<file path="config.mk">
export PLATFORM = ihp-sg13g2
export DESIGN_NAME = matgen_instr_seq
export DESIGN_NICKNAME = d
export VERILOG_FILES = /design/src/rtl/matgen_pkg.sv /design/src/rtl/matgen_encoder.sv /design/src/rtl/matgen_instr_seq.sv
export SDC_FILE = /design/constraint.sdc
export NUM_CORES = 1
export LEC_CHECK = 0
export ABC_CLOCK_PERIOD_IN_PS = 1400
export BUFFER_PORTS_ARGS = -buffer_cell sg13g2_buf_1
export CAP_MARGIN = 10
export CORE_UTILIZATION = 53
export DETAILED_ROUTE_END_ITERATION = 10
export PLACE_DENSITY = 0.78
export SLEW_MARGIN = 25
export SYNTH_ARGS = -nofsm -noshare
export SYNTH_HDL_FRONTEND = slang
export SYNTH_SLANG_ARGS = --single-unit
</file>
<file path="constraint.sdc">
create_clock -name clk -period 1.4 [get_ports clk]
set_clock_uncertainty 0.1 [all_clocks]
set_input_delay 0.21 -clock clk [delete_from_list [all_inputs] [get_ports clk]]
set_output_delay 0.21 -clock clk [all_outputs]
set_load 0.05 [all_outputs]
</file>
<file path="src/rtl/matgen_pkg.sv">
// Shared definitions for the matrix-multiply instruction sequencer:
// MIPS opcodes, function codes, register numbers, FSM state type and
// small word-packing helpers.
// Optional feature macro: MATGEN_NOP_EN adds a NOP state after LDB.
package matgen_pkg;

  localparam logic [5:0] OP_ADDI    = 6'h08;
  localparam logic [5:0] OP_LW      = 6'h23;
  localparam logic [5:0] OP_SW      = 6'h2B;
  localparam logic [5:0] OP_SPECIAL = 6'h00;

  localparam logic [5:0] FN_MUL = 6'h18;
  localparam logic [5:0] FN_ADD = 6'h20;

  // $16 holds A element, $17 B element, $18 product, $19 accumulator,
  // $23 is the (zero) base register for absolute addressing.
  localparam logic [4:0] R_A    = 5'd16;
  localparam logic [4:0] R_B    = 5'd17;
  localparam logic [4:0] R_P    = 5'd18;
  localparam logic [4:0] R_ACC  = 5'd19;
  localparam logic [4:0] R_BASE = 5'd23;

  typedef enum logic [3:0] {
    IDLE,
    CLR,
    LDA,
    LDB,
`ifdef MATGEN_NOP_EN
    NOP,
`endif
    MUL,
    ADD,
    STORE,
    FIN
  } state_t;

  // I-type word: opcode | rs | rt | imm16
  function automatic logic [31:0] enc_i(input logic [5:0] op, input logic [4:0] rs,
                                        input logic [4:0] rt, input logic [15:0] imm);
    return {op, rs, rt, imm};
  endfunction

  // R-type word under SPECIAL opcode with zero shift amount
  function automatic logic [31:0] enc_r(input logic [4:0] rs, input logic [4:0] rt,
                                        input logic [4:0] rd, input logic [5:0] funct);
    return {OP_SPECIAL, rs, rt, rd, 5'd0, funct};
  endfunction

endpackage

</file>
<file path="src/rtl/matgen_encoder.sv">
// Combinational instruction formatter: turns the sequencer state and the
// current operand address into one MIPS instruction word. States that do
// not emit a word (IDLE, FIN, and the optional NOP bubble) produce zero.
module matgen_encoder
  import matgen_pkg::*;
(
  input  state_t      state,
  input  logic [15:0] addr,
  output logic [31:0] instr
);

  // Select the word layout for the current state
  always_comb begin
    instr = '0;
    case (state)
      CLR:     instr = enc_i(OP_ADDI, R_BASE, R_ACC, 16'd0);
      LDA:     instr = enc_i(OP_LW, R_BASE, R_A, addr);
      LDB:     instr = enc_i(OP_LW, R_BASE, R_B, addr);
      MUL:     instr = enc_r(R_A, R_B, R_P, FN_MUL);
      ADD:     instr = enc_r(R_P, R_ACC, R_ACC, FN_ADD);
      STORE:   instr = enc_i(OP_SW, R_BASE, R_ACC, addr);
      default: instr = '0;
    endcase
  end

endmodule

</file>
<file path="src/rtl/matgen_instr_seq.sv">
// Instruction sequencer that streams a complete C = A*B program for
// N x N word matrices to a MIPS-style ALU core over a valid/ready link.
// Per element (i,j), row-major: CLR, then for each k LDA/LDB/MUL/ADD,
// then STORE. Outputs are decoded from the state register so an
// asynchronous reset clears them immediately.
// Optional feature macro: MATGEN_NOP_EN inserts a load-use NOP after LDB.
module matgen_instr_seq
  import matgen_pkg::*;
#(
  parameter int N      = 3,   // 1..15
  parameter int A_BASE = 0,
  parameter int B_BASE = 9,
  parameter int C_BASE = 18   // C_BASE + N*N - 1 must fit in 16 bits
) (
  input  logic        clk,
  input  logic        rst,
  input  logic        start,
  output logic [31:0] instr,
  output logic        instr_valid,
  input  logic        instr_ready,
  output logic        busy,
  output logic        done
);

  localparam logic [3:0] LAST = 4'(N - 1);

  state_t      state, state_n;
  logic [3:0]  i, j, k;
  logic [3:0]  i_n, j_n, k_n;
  logic [15:0] addr;
  logic        xfer;

  assign instr_valid = (state != IDLE) && (state != FIN);
  assign busy        = (state != IDLE);
  assign done        = (state == FIN);
  assign xfer        = instr_valid && instr_ready;

  // Operand address for the word currently presented (row-major layout)
  always_comb begin
    addr = 16'd0;
    case (state)
      LDA:     addr = 16'(A_BASE) + 16'(i) * 16'(N) + 16'(k);
      LDB:     addr = 16'(B_BASE) + 16'(k) * 16'(N) + 16'(j);
      STORE:   addr = 16'(C_BASE) + 16'(i) * 16'(N) + 16'(j);
      default: addr = 16'd0;
    endcase
  end

  matgen_encoder u_enc (
    .state (state),
    .addr  (addr),
    .instr (instr)
  );

  // State and loop-index registers; reset aborts any program in flight
  always_ff @(posedge clk or posedge rst) begin
    if (rst) begin
      state <= IDLE;
      i     <= '0;
      j     <= '0;
      k     <= '0;
    end else begin
      state <= state_n;
      i     <= i_n;
      j     <= j_n;
      k     <= k_n;
    end
  end

  // Next-state and index update; word states advance only on a transfer
  always_comb begin
    state_n = state;
    i_n     = i;
    j_n     = j;
    k_n     = k;
    case (state)
      IDLE: begin
        if (start) begin
          state_n = CLR;
          i_n     = '0;
          j_n     = '0;
          k_n     = '0;
        end
      end
      CLR:  if (xfer) state_n = LDA;
      LDA:  if (xfer) state_n = LDB;
`ifdef MATGEN_NOP_EN
      LDB:  if (xfer) state_n = NOP;
      NOP:  if (xfer) state_n = MUL;
`else
      LDB:  if (xfer) state_n = MUL;
`endif
      MUL:  if (xfer) state_n = ADD;
      ADD: begin
        if (xfer) begin
          if (k == LAST) begin
            state_n = STORE;
          end else begin
            k_n     = k + 4'd1;
            state_n = LDA;
          end
        end
      end
      STORE: begin
        if (xfer) begin
          k_n = '0;
          if (j != LAST) begin
            j_n     = j + 4'd1;
            state_n = CLR;
          end else if (i != LAST) begin
            i_n     = i + 4'd1;
            j_n     = '0;
            state_n = CLR;
          end else begin
            state_n = FIN;
          end
        end
      end
      FIN:     state_n = IDLE;
      default: state_n = IDLE;
    endcase
  end

endmodule

</file>
; Yosys cells after proc, flatten, opt, wreduce, memory -nomap -nowiden
; Cells that the tools add are included.
[word_totals]
regBits = 16
elab_cells = 72
mem_bits_rw = 0
n_memories = 0
rom_bits = 0
latch_bits = 0
inputBits = 4
[classes]
bitwise = 0
shift = 0
multipliers = 2
div = 0
mux = 26
reduce_logical = 10
order_cmp = 0
add_sub_neg = 8
eq_ne = 22
[op_table]
columns = cell, n
row1 = $pmux 32 s6, 1
row2 = $mux 4, 17
row3 = $pmux 4 s7, 1
row4 = $ne 2x2->1 const B, 10
row5 = $add 7x4->8, 2
row6 = $eq 4x3->1 const B, 4
row7 = $pmux 4 s2, 2
row8 = $pmux 8 s2, 1
row9 = $add 4x1->4 const B, 3
row10 = $eq 4x2->1 const B, 3
row11 = $mul 4x2->6 const B, 2
row12 = $pmux 4 s3, 1
row13 = $reduce_and 5->1, 2
row14 = $mux 3, 3
row15 = $ne 4x2->1 const B, 2
row16 = $add 4x6->7 const A, 1
row17 = $add 5x6->7 const A, 1
row18 = $add 6x4->7, 1
row19 = $reduce_and 7->1, 1
row20 = $eq 4x1->1 const B, 1
row21 = $logic_not 4->1, 1
row22 = $ne 4x3->1 const B, 1
row23 = $reduce_and 4->1, 1
row24 = $reduce_bool 4->1, 1
row25 = other kinds (4), 5

; Depth between registers and ports, before layout
; Gate-level depths: netlist of the first run.
[depth]
ltp_word = 5
ltp_mapped = 9
mapped_depth_nobuf = 7

; Modules after synthesis
; From an unflattened synthesis of the first run, not the netlist that was laid out.
[unflattened]
hier_cells = 386
hier_area_um2 = 4250.9
[modules_own_cells]
columns = mod, n_inst, area_each_um2, seq_area_each_um2, cells_per_inst
row1 = matgen_instr_seq, 1, 3784.6, 734.8, 332
row2 = matgen_encoder, 1, 466.3, 0.0, 54

; Worst setup path after synthesis of the first run
; Ideal clock, no wire load.
[synth_path]
kind = reg-to-output
startpoint = reg state[1]
endpoint = out instr[20]
required_time_ns = 1.090
path_buffers = 2
path_stages_with_launch = 6
t_arrival_ns = 1.374
slack_ns = -0.284
cell_sequence = dfrbpq_1 -> buf_4 -> nand2_1 -> nor2_1 -> nor2_1 -> buf_1
[synth_between]
elab_chain_len = 2
elab_cells_between_ends = 7
classes_between = 6 x eq/ne / 1 x mux
[synth_rtl]
columns = item, line_no
row1 = "start, declared", matgen_instr_seq.sv:27  ; state_t state, state_n;
row2 = "start signal, assigned", matgen_instr_seq.sv:63  ; state <= state_n;
row3 = $eq 4x3->1 (tied with other cells), matgen_encoder.sv:15  ; case (state)
row4 = $pmux 32 s6 *, matgen_encoder.sv:15
row5 = "end, declared", matgen_instr_seq.sv:18  ; output logic [31:0] instr,
; Mark *: on every way between the ends. The rest lies on a longest branch, timed or not.

; Worst setup path after layout of the first run
[layout_path]
startpoint = reg k[2]
endpoint = out instr[4]
[layout_between]
elab_chain_len = 5
elab_cells_between_ends = 6
classes_between = 3 x add/sub / 1 x mul / 2 x mux
[layout_rtl]
columns = item, line_no
row1 = "start, declared", matgen_instr_seq.sv:28  ; logic [3:0] i, j, k;
row2 = "start signal, assigned", matgen_instr_seq.sv:66  ; k <= k_n;
row3 = $mul 4x2->6, matgen_instr_seq.sv:43  ; LDB: addr = 16'(B_BASE) + 16'(k) * 16'(N) + 16'(j);
row4 = $add 4x6->7, matgen_instr_seq.sv:43
row5 = $add 7x4->8, matgen_instr_seq.sv:43
row6 = $pmux 8 s2 *, matgen_instr_seq.sv:41  ; case (state)
row7 = $pmux 32 s6 *, matgen_encoder.sv:15
; Marks and branches as above.

==> impl_metrics.json, run 1 <==
{
  "core_sq_um": 6630,
  "power_density_nw_per_um2": 646,
  "ys_warn_count": 1,
  "cts_tree": "built",
  "die_y_microns": 119,
  "violations": "negative setup slack",
  "io_pins": 39,
  "fin_cells": 452,
  "clock_path_buffers": 2,
  "setup_violations": 18,
  "clk_pin_slew_ns": 0.04,
  "start_util": 0.565,
  "relSlewSlack": 0.906,
  "regArea_sq_um": 753,
  "r2r_cells": 12,
  "rows": 21,
  "fin_util": 0.796,
  "fillerInstances": 260,
  "layout_setup_ws_ns": -0.548,
  "antenna_found_initial": 0,
  "cp.required_ns": 1.09,
  "grt_max_degree": 9,
  "setup-tns-final_ns": -3.62,
  "portBuffers": 27,
  "cts_root_buffer": "buf_4",
  "wl_per_cell_microns": 27.5,
  "htreeDepth": 2,
  "dr.first_iter.drc_count": 480,
  "post_drt_via_cell_ratio": 6.76,
  "critical_path.endpoint_type": "output port",
  "die_x_microns": 119,
  "hold_viol": 0,
  "track_usage": 0.104,
  "drv_fanout": 0,
  "die-area_sq_um": 14200,
  "yosysUniqueCellTypes": 33,
  "drv_slew": 0,
  "detail-route-antenna-nets": 0,
  "finalCritPeriodShare": 1.39,
  "fin_crit_ns": 1.95,
  "numCtsBuffers": 5,
  "power.leakage_nw": 134,
  "grt_overflow": 0,
  "drive_gt1_frac": 0.221,
  "hp-class": "in -> async",
  "worstSetupPathType": "reg -> out",
  "synthCells": 322,
  "irDropWorstVdd_mv": 4.93,
  "dp_hpwl_mm": 7.57,
  "critical_path_peak_fanout": 4,
  "place.gp.congestion": 0.454,
  "multi_input_area_sq_um": 2590,
  "nets": 457,
  "avgSynthCellArea_sq_um": 11.6,
  "maxCapViolCount": 0,
  "p_total_mw": 3.41,
  "final_cell_mix": "buf_1, o21ai_1, nand2_1",
  "tightest_slew_ns": 0.235,
  "arrival_ns": 1.64,
  "layout_commonest_cell": "buf_1",
  "clk_latency_ns": 0.19,
  "syn-cell-area_sq_um": 3740,
  "totalWireLength_mm": 12.4,
  "grt_pass1_wl_mm": 16.8,
  "critPathLaunchType": "flip-flop",
  "ff2ff_setup_slack_ns": -0.25,
  "synth-seq-area-share": 0.196,
  "max_freq_ghz": 0.513,
  "clock_sinks": 15,
  "dp.cells": 429,
  "postCtsHoldBufs": 0,
  "grt_pass1_vias": 2627,
  "drc_errors": 0,
  "ys_ff_latch": 15,
  "rr_startpoint": "k[1]$_DFFE_PP0P_",
  "rsz0062_at_grt": "yes",
  "antenna_cells": 0,
  "area.growth.synth_to_final_pct": 41.0,
  "vias": 3055,
  "r2r-end": "k[3]$_DFFE_PP0P_",
  "outcome": "complete, but fails checks",
  "first_pass_iters": 5,
  "nWellTaps": 0
}
cell type report:
cell class | count | area share
multi-input combinational | 250 | 0.491
timing repair buffer | 157 | 0.320
sequential | 15 | 0.143
inverter | 13 | 0.0165
tie | 11 | 0.0151
clock buffer | 5 | 0.0137
clock inverter | 1 | 0.00103
flip-flops by register name, indices dropped and copies added, names as in the netlist:
| register | count |
|---|---|
| state | 3 |
| k | 4 |
| j | 4 |
| i | 4 |
synth_stat cells (all sizes together):
library cell	n	area share
nand3b	4	0.014
xor2	1	0.0039
nor4	4	0.012
nor2	32	0.062
mux2	4	0.019
buf	43	0.12
o21ai	42	0.10
dfrbpq	15	0.20
a221oi	8	0.031
nand2b	11	0.027
a21o	7	0.024
nor3	15	0.038
nand3	9	0.022
a22oi	5	0.014
nand2	33	0.065
or4	3	0.012
xnor2	21	0.081
or2	4	0.0097
nand4	2	0.0058
and2	11	0.027
tielo	1	0.0019
a21oi	20	0.050
and3	4	0.014
nor2b	6	0.015
inv	13	0.019
or3	4	0.014
kinds of logic after synthesis:
family,synth area share
buffers and inverters,0.142
DFF,0.196
other,0.00194
xor gates and xnor gates,0.0853
and+or+nand+nor,0.334
muxes,0.0194
AOI/OAI and AO/OA,0.221
layer usage:
metal   up-vias  global-route usage  routed length, microns
Metal5        -                   0                      17
Metal1     1347                   -                       -
Metal2     1394               0.288                    5440
Metal4        7             0.00537                    2130
Metal3      307               0.143                    4820
power by group:
group	internal (mW)	switching (mW)	total, mW
clock network	0.133	0.118	0.251
registers	0.698	0.0829	0.781
logic	0.936	1.44	2.38
worst max-delay path by stage:
stage	from	end	slack [ns]	cells past startpoint
2_1_floorplan	i[2]$_DFFE_PP0P_	instr[3]	-0.25	9
3_3_place_gp	i[2]$_DFFE_PP0P_	instr[4]	-0.22	9
3_5_place_dp	i[1]$_DFFE_PP0P_	instr[4]	-0.26	9
4_1_cts	i[1]$_DFFE_PP0P_	instr[4]	-0.41	9
5_1_grt	i[2]$_DFFE_PP0P_	instr[5]	-0.63	8
6_report	k[2]$_DFFE_PP0P_	instr[4]	-0.55	10
critical path, cell delays in order, from the launching register on:
cell      delay (ns)
dfrbpq_2        0.21
buf_1           0.09
buf_1           0.10
nand3_1         0.14
a21oi_2         0.13
or3_1           0.15
nand2_2         0.10
a21o_1          0.14
a221oi_1        0.15
or4_1           0.14
buf_8           0.09
what timing repair did:
item	in CTS	in global routing
setup endpoints to repair	22	30
cloned	0	0
endpoints found under the hold margin	0	0
pin swaps	21	23
gates resized for setup	38	33
setup buffers	12	12
per-stage QoR:
step / hold slack, ns / cell area [sq um] / worst slack, ns
after CTS: 0.261 / 5080 / -0.408
after global placement: 0.252 / 4690 / -0.218
after global routing: 0.319 / 5280 / -0.634
final: 0.311 / 5280 / -0.548
after detailed placement: 0.275 / 4690 / -0.256
after floorplan: 0.228 / 3860 / -0.249
(Power assumes the default switching activity.)
==> run 2: changes to the inputs <==
--- a/config.mk
+++ b/config.mk
@@ -5,12 +5,11 @@
 export SDC_FILE = /design/constraint.sdc
 export NUM_CORES = 1
 export LEC_CHECK = 0
-export ABC_CLOCK_PERIOD_IN_PS = 1400
 export BUFFER_PORTS_ARGS = -buffer_cell sg13g2_buf_1
 export CAP_MARGIN = 10
 export CORE_UTILIZATION = 53
 export DETAILED_ROUTE_END_ITERATION = 10
-export PLACE_DENSITY = 0.78
+export PLACE_DENSITY = 0.75
 export SLEW_MARGIN = 25
 export SYNTH_ARGS = -nofsm -noshare
 export SYNTH_HDL_FRONTEND = slang
==> constraint.sdc (replaced) <==
create_clock -name clk -period 1.8 [get_ports clk]
set_clock_uncertainty 0.1 [all_clocks]
set_input_delay 0.27 -clock clk [delete_from_list [all_inputs] [get_ports clk]]
set_output_delay 0.27 -clock clk [all_outputs]
set_load 0.05 [all_outputs]
==> run 2 against run 1 <==
  * The flow still finishes with violations (negative setup slack)
  * Routed wire length down 22%
  * Sequential share of layout area increased by 1.4 points
  * Via count shrank 12%
  * Critical path depth unchanged
  * Hold slack got worse by 0.045 ns
  * Final cell count decreased by 5.1%
==> impl_metrics.json, run 2 (synthesized netlist as in run 1, its figures left out) <==
{
  "cts_root_buffer": "buf_4",
  "dr.first_iter.drc_count": 219,
  "fillerInstances": 324,
  "ff2ff_setup_slack_ns": -0.18,
  "area.growth.synth_to_final_pct": 27.1,
  "antenna_found_initial": 0,
  "rsz0062_at_grt": "yes",
  "nets": 434,
  "nWellTaps": 0,
  "drive_gt1_frac": 0.149,
  "setup_violations": 6,
  "core_sq_um": 6630,
  "worstHoldStart": "k[3]$_DFFE_PP0P_",
  "track_usage": 0.0914,
  "numCtsBuffers": 5,
  "holdPathEnd": "k[3]$_DFFE_PP0P_",
  "hp-class": "reg -> reg",
  "critical_path.endpoint_type": "output port",
  "portBuffers": 27,
  "fin_cells": 429,
  "io_pins": 39,
  "wl_per_cell_microns": 22.7,
  "power.leakage_nw": 149,
  "worstSetupPathType": "reg -> out",
  "cp_slowest_cell": "or4_1",
  "htreeDepth": 2,
  "finalCritPeriodShare": 1.12,
  "reg_top3": "i x4, j x4, k x4",
  "antenna_cells": 0,
  "maxCapViolCount": 0,
  "totalWireLength_mm": 9.74,
  "rr_startpoint": "i[2]$_DFFE_PP0P_",
  "layout_commonest_cell": "buf_1",
  "grt_overflow": 0,
  "max_freq_ghz": 0.497,
  "hold_depth": 2,
  "grt_pass1_wl_mm": 14.8,
  "metal2Wirelength_mm": 4.70,
  "place.gp.congestion": 0.508,
  "violations": "negative setup slack",
  "dpl_worst_slack_ns": 0.0149,
  "detail-route-antenna-nets": 0,
  "grt_max_degree": 9,
  "crit_family": "simple AND/OR/NAND/NOR gates",
  "die_y_microns": 119,
  "clock_sinks": 15,
  "die_x_microns": 119,
  "r2r-end": "i[2]$_DFFE_PP0P_",
  "tightest_slew_ns": 0.282,
  "first_pass_iters": 5,
  "cp.required_ns": 1.43,
  "drv_fanout": 0,
  "crit_chain": "buf_1 > xnor2_1 > buf_2 > and2_1 > nor3_2 > buf_1 > a21oi_1 > or4_1 > or4_1 > buf_8",
  "p_total_mw": 2.18,
  "drc_errors": 0,
  "critical_path_peak_fanout": 4,
  "cts_tree": "built",
  "relSlewSlack": 0.887,
  "critPathLaunchType": "flip-flop",
  "start_util": 0.565,
  "outcome": "complete, but fails checks",
  "clock_path_buffers": 2,
  "dp_hpwl_mm": 6.56,
  "drv_slew": 0,
  "final_cell_mix": "buf_1, o21ai_1, nor2_1",
  "fin_util": 0.718,
  "max_stage_delay_ns": 0.22,
  "vias": 2679,
  "route.metal4.wl_mm": 1.18,
  "post_drt_via_cell_ratio": 6.24,
  "power_density_nw_per_um2": 459,
  "cp_num_buf_inv": 4,
  "irDropWorstVdd_mv": 6.70,
  "clk_latency_ns": 0.18,
  "rows": 21,
  "arrival_ns": 1.64,
  "die-area_sq_um": 14200,
  "wl_metal3_mm": 3.82,
  "layout_setup_ws_ns": -0.210,
  "hold_viol": 0,
  "dp.cells": 370,
  "grt_pass1_vias": 2458,
  "r2r_cells": 21,
  "clk_pin_slew_ns": 0.03,
  "fin_crit_ns": 2.01
}
==> run 2: layout make-up <==
class	count	area, sq um	share of cell area
clock buffer	5	72.6	0.0152
clock inverter	1	5.44	0.00114
inverter	13	72.6	0.0152
multi-input combinational	250	2550	0.535
sequential	15	748	0.157
tie	11	79.8	0.0168
timing repair buffer	134	1240	0.260
==> run 2: worst register-to-register path, stage delays in order (launching register included) <==
cell and delay (ns):
dfrbpq_2 0.20, nand3b_1 0.14, buf_2 0.11, buf_1 0.07, buf_1 0.07, buf_1 0.07, buf_1 0.07, buf_1 0.07
buf_1 0.06, buf_1 0.07, buf_1 0.06, buf_1 0.06, buf_1 0.06, buf_1 0.07, buf_1 0.07, buf_2 0.08
buf_1 0.07, buf_1 0.07, buf_1 0.07, buf_1 0.08, buf_2 0.08, o21ai_1 0.08
==> run 2: layer usage <==
metal   track usage  part of all wire
Metal2        0.252              0.48
Metal3        0.126              0.39
Metal5            0            0.0035
Metal4      0.00437              0.12
==> run 2: worst max path at each step <==
stage	startpoint	end	slack (ns)	cells past startpoint
after detailed placement	i[2]$_DFFE_PP0P_	instr[5]	0.01	9
after CTS	j[2]$_DFFE_PP0P_	instr[5]	-0.10	10
final	j[2]$_DFFE_PP0P_	instr[4]	-0.21	10
after floorplan	state[1]$_DFFE_PP0P_	instr[20]	0.06	5
after global routing	j[2]$_DFFE_PP0P_	instr[5]	-0.32	10
after global placement	i[2]$_DFFE_PP0P_	instr[4]	0.05	9
==> run 2: power by group <==
group | switching (mW) | internal, mW
Combinational | 0.960 | 0.444
Sequential | 0.0606 | 0.539
Clock | 0.0765 | 0.103
==> run 2: repair_timing <==
action,CTS,global route
pin swaps,14,24
setup endpoints to repair,6,8
setup buffers,49,16
gates resized for setup,20,41
hold buffers,0,0
cloned,0,0
==> run 2: through the flow <==
stage                     cell area, sq um  hold slack, ns  TNS, ns
after global routing                  4760           0.310    -1.42
final                                 4760           0.266   -0.780
after floorplan                       3820           0.228        0
after global placement                4030           0.246        0
after CTS                             4530           0.268   -0.351
after detailed placement              4030           0.257        0
==> run 3: changes to the inputs <==
--- a/config.mk
+++ b/config.mk
@@ -7,9 +7,11 @@
 export LEC_CHECK = 0
 export BUFFER_PORTS_ARGS = -buffer_cell sg13g2_buf_1
 export CAP_MARGIN = 10
-export CORE_UTILIZATION = 53
+export CELL_PAD_IN_SITES_DETAIL_PLACEMENT = 0
+export CELL_PAD_IN_SITES_GLOBAL_PLACEMENT = 2
+export CORE_UTILIZATION = 37
 export DETAILED_ROUTE_END_ITERATION = 10
-export PLACE_DENSITY = 0.75
+export PLACE_DENSITY_LB_ADDON = 0.1
 export SLEW_MARGIN = 25
 export SYNTH_ARGS = -nofsm -noshare
 export SYNTH_HDL_FRONTEND = slang
==> constraint.sdc (replaced) <==
create_clock -name clk -period 2.5 [get_ports clk]
set_clock_uncertainty 0.1 [all_clocks]
set_input_delay 0.375 -clock clk [delete_from_list [all_inputs] [get_ports clk]]
set_output_delay 0.375 -clock clk [all_outputs]
set_load 0.05 [all_outputs]
==> run 3 against run 2 <==
  * Largest power group unchanged
  * The run now ends clean
  * Hold slack worse by 0.014 ns
  * Final cell count down 18%
  * Design area down 19%
  * Largest cell class unchanged
  * Sequential power down 28%
  * Global-route usage down 2.8 points
==> impl_metrics.json, run 3 (synthesized netlist as in run 1, its figures left out) <==
{
  "multi_input_area_sq_um": 2470,
  "hold_viol": 0,
  "start_util": 0.380,
  "clk_pin_slew_ns": 0.04,
  "cp.required_ns": 2.03,
  "crit_end": "instr[4]",
  "fillerInstances": 681,
  "die-area_sq_um": 18400,
  "grt_pass1_wl_mm": 13.3,
  "finalCritPeriodShare": 0.924,
  "irDropWorstVdd_mv": 3.43,
  "die_y_microns": 136,
  "antenna_found_initial": 0,
  "grt_pass1_vias": 2192,
  "maxCapViolCount": 0,
  "crit_family": "compound AO/OA/AOI/OAI gates",
  "rsz0062_at_grt": "no",
  "tightest_slew_ns": 0.304,
  "drc_errors": 0,
  "dr.first_iter.drc_count": 178,
  "nets": 358,
  "critical_path.endpoint_type": "output port",
  "max_stage_delay_ns": 0.27,
  "numCtsBuffers": 5,
  "grt_max_degree": 9,
  "clk_latency_ns": 0.18,
  "dp_hpwl_mm": 6.89,
  "final_cell_mix": "buf_1, o21ai_1, nand2_1, nor2_1, xnor2_1",
  "rows": 26,
  "totalWireLength_mm": 8.31,
  "setup-tns-final_ns": 0,
  "post_drt_via_cell_ratio": 6.17,
  "place.gp.congestion": 0.501,
  "setup_violations": 0,
  "regArea_sq_um": 735,
  "drv_slew": 0,
  "power_density_nw_per_um2": 373,
  "detail-route-antenna-nets": 0,
  "die_x_microns": 136,
  "outcome": "complete, no violations",
  "grt_util_metal3": 0.103,
  "antenna_cells": 0,
  "area.growth.synth_to_final_pct": 3.00,
  "wl_per_cell_microns": 23.5,
  "io_pins": 39,
  "clock_sinks": 15,
  "worstSetupPathType": "reg -> out",
  "cts_root_buffer": "buf_4",
  "vias": 2179,
  "rr_startpoint": "state[0]$_DFFE_PP0P_",
  "layout_commonest_cell": "buf_1",
  "clock_path_buffers": 2,
  "ff2ff_setup_slack_ns": 0.70,
  "cp_slowest_cell": "a221oi_1",
  "critical_path_peak_fanout": 8,
  "track_usage": 0.0637,
  "grt_overflow": 0,
  "portBuffers": 27,
  "r2r-end": "j[3]$_DFFE_PP0P_",
  "worstHoldStart": "i[3]$_DFFE_PP0P_",
  "arrival_ns": 1.84,
  "nWellTaps": 0,
  "core_sq_um": 9860,
  "crit_chain": "buf_1 > nand2b_1 > nand2b_1 > a221oi_1 > nand2_2 > a21o_1 > a221oi_1 > or4_1 > buf_1",
  "cp_num_buf_inv": 2,
  "drv_fanout": 0,
  "grt_util_metal2": 0.158,
  "hold_ws_ns": 0.252,
  "crit_start": "i[0]$_DFFE_PP0P_",
  "critPathLaunchType": "flip-flop",
  "first_pass_iters": 4,
  "cts_tree": "built",
  "power.leakage_nw": 378,
  "path_depth": 9,
  "max_freq_ghz": 0.433,
  "cts_setup_buffers": 0,
  "r2r_cells": 8,
  "hp-class": "reg -> reg",
  "use_metal4": 0,
  "fin_crit_ns": 2.31,
  "grt_busiest_layer": "Metal2",
  "htreeDepth": 2,
  "drive_gt1_frac": 0.0255,
  "relSlewSlack": 0.879,
  "reg_top3": "i x4, j x4, k x4"
}
[run 3: changes by cell type in the layout (fill, tap and decap cells not counted), sizes merged]
| cell | previous run | this run |
|---|---|---|
| buf | 139 | 63 |
[run 3: worst min-delay path by stage]
stage                             endpoint  slack (ns)  depth (start not counted)
after floorplan           i[2]$_DFFE_PP0P_        0.23                          2
after detailed placement  i[3]$_DFFE_PP0P_        0.24                          2
after global placement    i[3]$_DFFE_PP0P_        0.24                          2
after CTS                 i[3]$_DFFE_PP0P_        0.25                          2
after global routing      i[3]$_DFFE_PP0P_        0.28                          2
final                     i[3]$_DFFE_PP0P_        0.25                          2
[run 3: final cells by class]
cell class                      instances  share of cell area
Inverter                               13              0.0183
Sequential cell                        15               0.190
Multi-Input combinational cell        250               0.641
Tie cell                               11              0.0207
Clock buffer                            5              0.0188
Timing Repair Buffer                   58               0.110
Clock inverter                          1             0.00141
[run 3: tightest hold or removal path: cells and delay by family, from the launching register on]
kind	cells	cell delay, ns
AO/OA/AOI/OAI	2	0.10
flip-flops	1	0.22
[run 3: timing repair]
action / CTS / global route
resized for setup: 0 / 1
endpoints found under the setup margin: 0 / 1
hold buffers: 0 / 0
[run 3: power breakdown]
group	internal, mW	switching, mW
registers	0.385	0.0479
clock network	0.0744	0.0597
logic	0.228	0.644
[run 3: per-layer routing]
layer | wire, microns | part of all wire | up-vias
Metal1 | - | - | 1141
Metal2 | 4280 | 0.51 | 999
Metal3 | 3810 | 0.46 | 39
Metal4 | 223 | 0.027 | 0
Metal5 | 0 | 0 | -
[run 3: stage by stage]
step | instance area [sq um] | power, mW | std cells | util | worst slack [ns]
final | 3860 | 1.44 | 353 | 0.391 | 0.190
after global routing | 3860 | 1.55 | 353 | 0.391 | 0.0290
after CTS | 3860 | 1.45 | 353 | 0.391 | 0.147
after detailed placement | 3780 | 1.32 | 347 | 0.383 | 0.364
after global placement | 3780 | 1.32 | 347 | 0.383 | 0.384
after floorplan | 3820 | 1.16 | 332 | - | 0.651
